[config.mk]
export PLATFORM = asap7
export DESIGN_NAME = fpu_bist
export DESIGN_NICKNAME = d
export VERILOG_FILES = /design/src/rtl/fpu_bist_pkg.sv /design/src/rtl/fpu_bist_delay.sv /design/src/rtl/fpu_bist.sv
export SDC_FILE = /design/constraint.sdc
export NUM_CORES = 1
export LEC_CHECK = 0
export BUFFER_PORTS_ARGS = -buffer_cell BUFx2_ASAP7_75t_R
export CELL_PAD_IN_SITES_DETAIL_PLACEMENT = 1
export CELL_PAD_IN_SITES_GLOBAL_PLACEMENT = 1
export CORE_MARGIN = 1
export CORE_UTILIZATION = 25
export CORNER = BC
export CTS_BUF_LIST = BUFx4_ASAP7_75t_R BUFx8_ASAP7_75t_R
export CTS_CLUSTER_SIZE = 14
export DETAILED_ROUTE_END_ITERATION = 10
export HOLD_SLACK_MARGIN = 2.0
export PLACE_DENSITY_LB_ADDON = 0.1
export SLEW_MARGIN = 40
export SYNTH_ARGS = -nofsm -noshare
export SYNTH_HDL_FRONTEND = slang
export SYNTH_SLANG_ARGS = --single-unit
[constraint.sdc]
# times in ps, capacitances in fF
create_clock -name clk -period 741 [get_ports clk]
set_input_delay 0 -clock clk [delete_from_list [all_inputs] [get_ports clk]]
set_output_delay 0 -clock clk [all_outputs]
set_load 10 [all_outputs]
[src/rtl/fpu_bist_pkg.sv]
// Shared types and constants for the bfloat16 fpu self-test initiator.
// Holds one-hot mode codes, the run-state enum and a mode legality check.
package fpu_bist_pkg;

  localparam int BF16_W = 16;

  localparam logic [3:0] MODE_ADD = 4'b0001;
  localparam logic [3:0] MODE_SUB = 4'b0010;
  localparam logic [3:0] MODE_MUL = 4'b0100;
  localparam logic [3:0] MODE_DIV = 4'b1000;

  typedef enum logic [1:0] {
    ST_IDLE,
    ST_ISSUE,
    ST_DRAIN,
    ST_DONE
  } state_e;

  function automatic logic is_onehot4(
    input logic [3:0] m
  );
    logic ok;
    ok = 1'b0;
    case (m)
      MODE_ADD, MODE_SUB,
      MODE_MUL, MODE_DIV: ok = 1'b1;
      default:            ok = 1'b0;
    endcase
    return ok;
  endfunction

endpackage

[src/rtl/fpu_bist_delay.sv]
// Fixed-depth shift register aligning {valid, data} with fpu latency.
// Ports: in_valid/in_data enter, out_valid/out_data leave after DEPTH
// cycles; pend flags valid entries still short of the output stage.
module fpu_bist_delay #(
  parameter int DEPTH = 1,
  parameter int W     = 8
) (
  input  logic         clk,
  input  logic         rst,
  input  logic         in_valid,
  input  logic [W-1:0] in_data,
  output logic         out_valid,
  output logic [W-1:0] out_data,
  output logic         pend
);

  logic [DEPTH-1:0] vld_q;
  logic [W-1:0]     dat_q [DEPTH];

  always_ff @(posedge clk) begin
    if (rst) begin
      vld_q <= '0;
      for (int i = 0; i < DEPTH; i++)
        dat_q[i] <= '0;
    end else begin
      vld_q[0] <= in_valid;
      dat_q[0] <= in_data;
      for (int i = 1; i < DEPTH; i++) begin
        vld_q[i] <= vld_q[i-1];
        dat_q[i] <= dat_q[i-1];
      end
    end
  end

  assign out_valid = vld_q[DEPTH-1];
  assign out_data  = dat_q[DEPTH-1];

  generate
    if (DEPTH > 1) begin : g_pend
      assign pend = |vld_q[DEPTH-2:0];
    end else begin : g_nopend
      assign pend = 1'b0;
    end
  endgenerate

endmodule

[src/rtl/fpu_bist.sv]
// Self-test initiator: streams ROM vectors into the fpu, checks results.
// Ports: start/mode/count in, ROM addr/data, fpu drive/return, status out.
module fpu_bist
  import fpu_bist_pkg::*;
#(
  parameter int ADDR_W      = 8,
  parameter int FPU_LATENCY = 0,
  parameter int CNT_W       = 16
) (
  input  logic              clk,
  input  logic              rst,
  input  logic              start_i,
  input  logic [3:0]        mode_sel_i,
  input  logic [ADDR_W:0]   num_vec_i,
  output logic [ADDR_W-1:0] vec_addr_o,
  input  logic [15:0]       vec_a_i,
  input  logic [15:0]       vec_b_i,
  input  logic [15:0]       vec_gold_i,
  output logic [3:0]        fpu_mode_o,
  output logic [15:0]       fpu_in1_o,
  output logic [15:0]       fpu_in2_o,
  input  logic [15:0]       fpu_out_i,
  input  logic              fpu_ovf_i,
  output logic              busy_o,
  output logic              done_o,
  output logic              pass_o,
  output logic              bad_mode_o,
  output logic [CNT_W-1:0]  err_cnt_o,
  output logic [CNT_W-1:0]  ovf_cnt_o,
  output logic [ADDR_W-1:0] first_err_idx_o,
  output logic [15:0]       first_err_got_o
);

  localparam int NW = ADDR_W + 1;
  localparam int DW = ADDR_W + BF16_W;

  state_e state_q, state_d;

  logic              accept;
  logic              mode_ok;
  logic              last_issue;
  logic [NW-1:0]     num_q;
  logic [ADDR_W-1:0] addr_q;
  logic [3:0]        mode_q;
  logic              bad_q;
  logic              rd_vld_q;
  logic [ADDR_W-1:0] rd_idx_q;
  logic [15:0]       in1_q, in2_q;
  logic [CNT_W-1:0]  err_q, ovf_q;
  logic [ADDR_W-1:0] fidx_q;
  logic [15:0]       fgot_q;

  logic              cmp_vld;
  logic [DW-1:0]     cmp_dat;
  logic              dl_pend;
  logic [15:0]       cmp_gold;
  logic [ADDR_W-1:0] cmp_idx;

  assign accept  = start_i &&
                   (state_q == ST_IDLE ||
                    state_q == ST_DONE);
  assign mode_ok = is_onehot4(mode_sel_i);

  // Address never advances past the final vector, so it cannot wrap.
  assign last_issue =
    ({1'b0, addr_q} == num_q - NW'(1));

  always_ff @(posedge clk) begin
    if (rst) state_q <= ST_IDLE;
    else     state_q <= state_d;
  end

  always_comb begin
    state_d = state_q;
    unique case (state_q)
      ST_IDLE, ST_DONE: begin
        if (start_i) begin
          if (!mode_ok)
            state_d = ST_DONE;
          else if (num_vec_i == '0)
            state_d = ST_DONE;
          else
            state_d = ST_ISSUE;
        end
      end
      ST_ISSUE: begin
        if (last_issue) state_d = ST_DRAIN;
      end
      // Leave once the entry at the compare stage is the last one.
      ST_DRAIN: begin
        if (!rd_vld_q && !dl_pend)
          state_d = ST_DONE;
      end
      default: state_d = ST_IDLE;
    endcase
  end

  fpu_bist_delay #(
    .DEPTH (FPU_LATENCY + 1),
    .W     (DW)
  ) u_delay (
    .clk       (clk),
    .rst       (rst),
    .in_valid  (rd_vld_q),
    .in_data   ({rd_idx_q, vec_gold_i}),
    .out_valid (cmp_vld),
    .out_data  (cmp_dat),
    .pend      (dl_pend)
  );

  assign cmp_gold = cmp_dat[BF16_W-1:0];
  assign cmp_idx  = cmp_dat[DW-1:BF16_W];

  always_ff @(posedge clk) begin
    if (rst) begin
      num_q    <= '0;
      addr_q   <= '0;
      mode_q   <= '0;
      bad_q    <= 1'b0;
      rd_vld_q <= 1'b0;
      rd_idx_q <= '0;
      in1_q    <= '0;
      in2_q    <= '0;
      err_q    <= '0;
      ovf_q    <= '0;
      fidx_q   <= '0;
      fgot_q   <= '0;
    end else begin
      rd_vld_q <= (state_q == ST_ISSUE);
      rd_idx_q <= addr_q;
      if (rd_vld_q) begin
        in1_q <= vec_a_i;
        in2_q <= vec_b_i;
      end
      if (accept) begin
        mode_q <= mode_sel_i;
        num_q  <= num_vec_i;
        bad_q  <= !mode_ok;
        addr_q <= '0;
        err_q  <= '0;
        ovf_q  <= '0;
        fidx_q <= '0;
        fgot_q <= '0;
      end else begin
        if (state_q == ST_ISSUE && !last_issue)
          addr_q <= addr_q + 1'b1;
        if (cmp_vld) begin
          if (fpu_out_i != cmp_gold) begin
            if (err_q == '0) begin
              fidx_q <= cmp_idx;
              fgot_q <= fpu_out_i;
            end
            if (err_q != '1)
              err_q <= err_q + 1'b1;
          end
          if (fpu_ovf_i && ovf_q != '1)
            ovf_q <= ovf_q + 1'b1;
        end
      end
    end
  end

  assign vec_addr_o      = addr_q;
  assign fpu_mode_o      = mode_q;
  assign fpu_in1_o       = in1_q;
  assign fpu_in2_o       = in2_q;
  assign busy_o          = (state_q == ST_ISSUE) ||
                           (state_q == ST_DRAIN);
  assign done_o          = (state_q == ST_DONE);
  assign pass_o          = done_o && (err_q == '0) &&
                           !bad_q;
  assign bad_mode_o      = bad_q;
  assign err_cnt_o       = err_q;
  assign ovf_cnt_o       = ovf_q;
  assign first_err_idx_o = fidx_q;
  assign first_err_got_o = fgot_q;

endmodule

# After elaboration in Yosys (flattened, before gate mapping)
# Memories as Yosys holds them, arrays and structs flattened.
# Index checks and enable logic that the tools add are counted.
dict set report totals {
  input_bits 81
  output_inout_bits 104
  mem_bits_rw 24
  register_bits 122
  memories 1
  word_cells 66
}
dict set report op_classes {
  n_eq_ne 14
  n_reduce_logical 21
  add_sub_neg 4
  muxes 12
}
# name depth word_bits rd rd_clocked_by_memory_dff write_ports line_no
set mem_list {}
lappend mem_list {u_delay.dat_q 1 24 1 0 1 fpu_bist_delay.sv:18} ;# logic [W-1:0] dat_q [DEPTH];
# cell n
set ops {}
lappend ops {{adder 16 x 1 -> 16 bit (second input constant)} 2}
lappend ops {{!= test 16 bit (second input constant)} 2}
lappend ops {{two-way mux 24 bit} 1}
lappend ops {{OR reduction 24 bit} 1}
lappend ops {{zero test 16 bit} 1}
lappend ops {{!= test 16 bit} 1}
lappend ops {{two-way mux 2 bit} 5}
lappend ops {{== test 8 x 9 -> 1 bit} 1}
lappend ops {{zero test 9 bit} 1}
lappend ops {{AND reduction 3 bit} 3}
lappend ops {{subtractor 9 x 1 -> 9 bit (second input constant)} 1}
lappend ops {{adder 8 x 1 -> 8 bit (second input constant)} 1}
lappend ops {{!= test 2 bit (second input constant)} 3}
lappend ops {{one-hot mux 2 bit (3 select lines)} 1}
lappend ops {{logical AND 1 bit} 5}
lappend ops {{two-way mux 1 bit} 5}
lappend ops {{== test 2 bit (second input constant)} 2}
lappend ops {{== test 4 x 1 -> 1 bit (second input constant)} 1}
lappend ops {{== test 4 x 2 -> 1 bit (second input constant)} 1}
lappend ops {{== test 4 x 3 -> 1 bit (second input constant)} 1}
lappend ops {{== test 4 bit (second input constant)} 1}
lappend ops {{OR reduction 2 bit} 2}
lappend ops {{OR reduction 4 bit} 1}
lappend ops {{zero test 1 bit} 3}
lappend ops {{4 further kinds} 5}

# Depth between registers and ports, before layout
dict set report logic_depth {
  depth_word 6
  depth_mapped 10
}

# Cells and area by module
# From an unflattened synthesis, not the netlist that was laid out.
dict set report hier_totals {
  hier_cells 711
  hier_area_um2 93.954
}
# module cells_per_inst seq_area_each_um2 n_inst area_per_inst_um2
set modules_own_cells {}
lappend modules_own_cells {fpu_bist 631 35.284 1 81.473}
lappend modules_own_cells {fpu_bist_delay 80 7.290 1 12.480}

# Least setup slack after synthesis
# OpenSTA, ideal clock, no wires.
dict set report synth_path {
  path_type {flip-flop to flip-flop}
  startpoint {register ovf_q[7], in the netlist ovf_cnt_o[7]}
  endpoint {register ovf_q[10], in the netlist ovf_cnt_o[10]}
  setup_time_ps 15.2
  period_less_slack_ps 244.3
  path_slack_ps 496.7
  n_path_buf 0
  required_ps 725.8
  path_stages_with_launch 8
  arrival_ps 229.1
  path_cell_list {DFFHQNx1 > INVx1 > AND5x1 > AO31x2 > OR4x1 > OR4x1 > NAND2x1 > OA211x2}
}
dict set report synth_via {
  elab_chain_cells 3
  elab_cells_between_ends 4
}
# item line_no
set synth_lines {}
lappend synth_lines {{from (decl)} fpu_bist.sv:49} ;# logic [CNT_W-1:0] err_q, ovf_q;
lappend synth_lines {{from (signal assigned)} fpu_bist.sv:157} ;# ovf_q <= ovf_q + 1'b1;
lappend synth_lines {{branches (longest 3 deep; another with adder 16 x 1 -> 16 bit)} --}
# Parallel ways; which one is timed is not known.
# A chain may end at the register's enable or synchronous reset.

# Final worst setup path
dict set report layout_path {
  startpoint {register state_q[1]}
  endpoint {register fgot_q[3], in the netlist first_err_got_o[3]}
}
dict set report layout_via {
  elab_chain_cells 4
  elab_cells_between_ends 5
}
# item line_no
set layout_lines {}
lappend layout_lines {{from (decl)} fpu_bist.sv:37} ;# state_e state_q, state_d;
lappend layout_lines {{from (signal assigned)} fpu_bist.sv:70} ;# else state_q <= state_d;
lappend layout_lines {{== test 2 bit / zero test 2 bit (equally long branches)} {fpu_bist.sv:61, fpu_bist.sv:60}}
lappend layout_lines {{logical OR 1 bit (*)} fpu_bist.sv:60} ;# (state_q == ST_IDLE ||
lappend layout_lines {{logical AND 1 bit (*)} fpu_bist.sv:59} ;# assign accept = start_i &&
lappend layout_lines {{OR reduction 2 bit (no source line) (*)} --}
lappend layout_lines {{to (signal assigned)} fpu_bist.sv:151} ;# fgot_q <= fpu_out_i;
lappend layout_lines {{to (decl)} fpu_bist.sv:51} ;# logic [15:0] fgot_q;
# Mark *: on every way between the ends. The rest lies on a longest branch, timed or not.

==> results.cfg <==
[run_status]
status = finished, final reports clean

[drt]
m3WireLength_mm = 1.21
drc = 0
vias = 7607
postRouteAntennaNets = 0
viasPerCell = 5.78
route.m4.wl_um = 159
drtPass1Iterations = 4
drt_iter0_drc = 98
routed_wl_mm = 2.48
wl_per_cell_um = 1.88
wl_m2_mm = 1.02

[timing]
setup_viol = 0
fin_worst_skew_ps = 4.14
timing.fmax_mhz = 2870
rsz0062_at_grt = false
period_share_pct = 47.0
fin_setup_tns_ps = 0
relSlewSlack_pct = 34.1
worstMarginPinSlew_ps = 211
final_max_slew_viol_count = 0
fin_crit_ps = 348
hold_viol = 0

[cts]
numCtsBuffers = 17
cts.sinks = 146
cts_htree_levels = 4
cts_resized = 0
cts_tree = built
cts_buffer_depth = 2
clkLatencyLatePin_ps = 60
path_clk_slew_ps = 14
root_buffer = BUFx4

[power]
leakagePower_nw = 86.8
combPwrFrac_pct = 27.5
peakVddDrop_uv = 1850
intPower_mw = 0.560
p_seq_share_pct = 41.7
switching_share_pct = 31.5
power_density_nw_per_um2 = 6130
clkPwrFrac_pct = 30.8
switching_power_mw = 0.257

[global_routing]
grt_max_degree = 66
grtUsageTotal_pct = 6.56
grt_pass1_vias = 7520
grt_pass1_wl_mm = 3.78
grt_overflow = 0

[final_layout]
regArea_um2 = 42.6
multi_input_area_um2 = 41.0
drive_gt1_share_pct = 61.5
finalNetCount = 1243
fin_util_pct = 36.8
fillers = 2270
area_growth_pct = 44.7
diodes = 0

[floorplanning]
die_h_um = 21.2
ios = 185
die-area_um2 = 449
num_rows = 70
coreArea_um2 = 362
initial_core_util_pct = 25.4
fp.dieW_um = 21.2

[logic_synthesis]
yosysWarnings = 1
ys_ff_latch = 146
synthCells = 695
syn_area_per_cell_um2 = 0.133
synth_nets = 776
syn_area_um2 = 92.1
ys_seq_area_share_pct = 46.2
synth_cell_type_count = 35

[worst_hold_path]
min_path_type = input port to flop

[critical_path]
crit_chain = XNOR2x2 > NAND2x1 > AND2x2 > OA211x2 > BUFx2
cp_max_fo = 58
critPathRequiredTime_ps = 795
end_kind = flop
criticalPathCategory = flop to flop
cpMaxStageDelayCell = OA211x2
cp_top_family = simple AND/OR/NAND/NOR gates
cp_num_buf_inv = 1
cp_slowest_stage_delay_ps = 72
start_kind = flop
critPathArrivalTime_ps = 403

[place]
place_congestion = 0.534
io_buffer_count = 184
dp_hpwl_mm = 1.66

[job]
maxCapViolCount = 0
synth_stat cells (all sizes together):
| master | number | area share (%) |
|---|---|---|
| OA33 | 1 | 0.16 |
| AO21 | 17 | 1.6 |
| DFFHQN | 146 | 46 |
| INV | 123 | 5.8 |
| BUF | 41 | 3.4 |
| OAI21 | 11 | 1.4 |
| NAND2 | 53 | 5.0 |
| AOI22 | 1 | 0.16 |
| AND4 | 13 | 1.5 |
| AO31 | 1 | 0.25 |
| XNOR2 | 18 | 3.2 |
| OR5 | 4 | 0.51 |
| NOR2 | 28 | 2.7 |
| OA21 | 7 | 0.78 |
| AO221 | 1 | 0.16 |
| AND3 | 22 | 2.1 |
| NOR3 | 4 | 0.70 |
| AOI21 | 4 | 0.51 |
| OA211 | 81 | 10 |
| AOI221 | 1 | 0.22 |
| OR2 | 39 | 3.7 |
| AND5 | 5 | 1.0 |
| OR4 | 9 | 1.0 |
| AND2 | 32 | 3.1 |
| OR3 | 16 | 1.5 |
| XOR2 | 17 | 3.0 |
layer usage:
metal / part of all wire (%) / up-vias / GRT usage, %
M4: 6.4 / 110 / 2.70
M6: 0 / 0 / 0
M7: 0 / - / 0
M2: 41 / 3984 / 14.3
M5: 3.6 / 0 / 2.19
M3: 49 / 324 / 12.9
M1: - / 3189 / -
worst min-delay path, stage by stage:
cell and delay [ps]:
BUFx2 10, BUFx2 20, AO21x1 31, AOI21x1 10
placed cells by master (no fill, tap or decap), types with 5 or more instances in the layout:
cell / n
BUFx2: 484
OR4x1: 8
OAI21x1: 11
DFFHQNx1: 146
OA21x2: 7
AO21x1: 17
BUFx8: 19
OA211x2: 81
AND2x2: 31
OR3x1: 16
NAND2x1: 53
AND4x2: 5
OR2x2: 38
INVx1: 123
XNOR2x2: 15
AND4x1: 8
AND3x1: 21
XOR2x2: 17
NOR2x1: 28
area by class of cell:
class	count	area share (%)
clock buffer	20	2.57
tap	140	3.06
multi-input combinational	385	30.8
clock inverter	12	0.743
inverter	123	4.03
timing repair buffer	489	26.9
sequential	146	31.9
path summary, 6_finish.rpt:
| path | start | endpoint | slack [ps] | cells after the start |
|---|---|---|---|---|
| worst min-delay path | start_i | err_cnt_o[15]$_SDFFE_PP0P_ | 2 | 4 |
| worst max-delay path | state_q[1]$_SDFFE_PP0P_ | first_err_got_o[3]$_SDFFE_PP0P_ | 393 | 5 |
| worst max register to register | state_q[1]$_SDFFE_PP0P_ | first_err_got_o[3]$_SDFFE_PP0P_ | 393 | 5 |
| worst min register to register | rd_idx_q[1]$_SDFF_PP0_ | u_delay.dat_q[0][17]$_SDFF_PP0_ | 30 | 1 |
power by group through the flow:
stage          Sequential [mW]  Combinational (mW)  Clock (mW)
6_report                 0.341               0.225       0.252
5_1_grt                  0.341               0.235       0.267
4_1_cts                  0.343               0.211       0.257
3_5_place_dp             0.353               0.184           0
3_3_place_gp             0.352               0.183           0
2_1_floorplan            0.347               0.157           0
cell families (layout without fill, tap and decap cells):
kind of cell	count (synthesis)	in the layout	synth area share [%]
XOR/XNOR	35	35	6.14
flip-flops	146	146	46.2
buffers and inverters	164	644	9.27
AND/OR/NAND/NOR	225	225	22.9
AO/OA/AOI/OAI	125	125	15.5
state kept, by name, indices dropped and copies added (netlist names), 2 cells and up:
register         cells
err_cnt_o           16
first_err_got_o     16
first_err_idx_o      8
fpu_in1_o           16
fpu_in2_o           16
fpu_mode_o           4
num_q                9
ovf_cnt_o           16
rd_idx_q             8
state_q              2
u_delay.dat_q       24
vec_addr_o           8
what timing repair did:
| action | CTS | global route |
|---|---|---|
| hold buffers | 205 | 95 |
| setup buffers | 0 | 0 |
| hold endpoints to repair | 110 | 71 |
metrics by stage:
stage,setup WS [ps],std cells,instance area (µm²),hold slack [ps],power (mW)
3_5_place_dp,427,980,107,13.9,0.537
2_1_floorplan,497,695,92.1,2.15,0.504
6_report,393,1315,133,2.08,0.817
3_3_place_gp,432,980,107,13.9,0.535
4_1_cts,414,1217,126,-25.6,0.812
5_1_grt,396,1315,133,3.18,0.844
(Power assumes the default switching activity.)
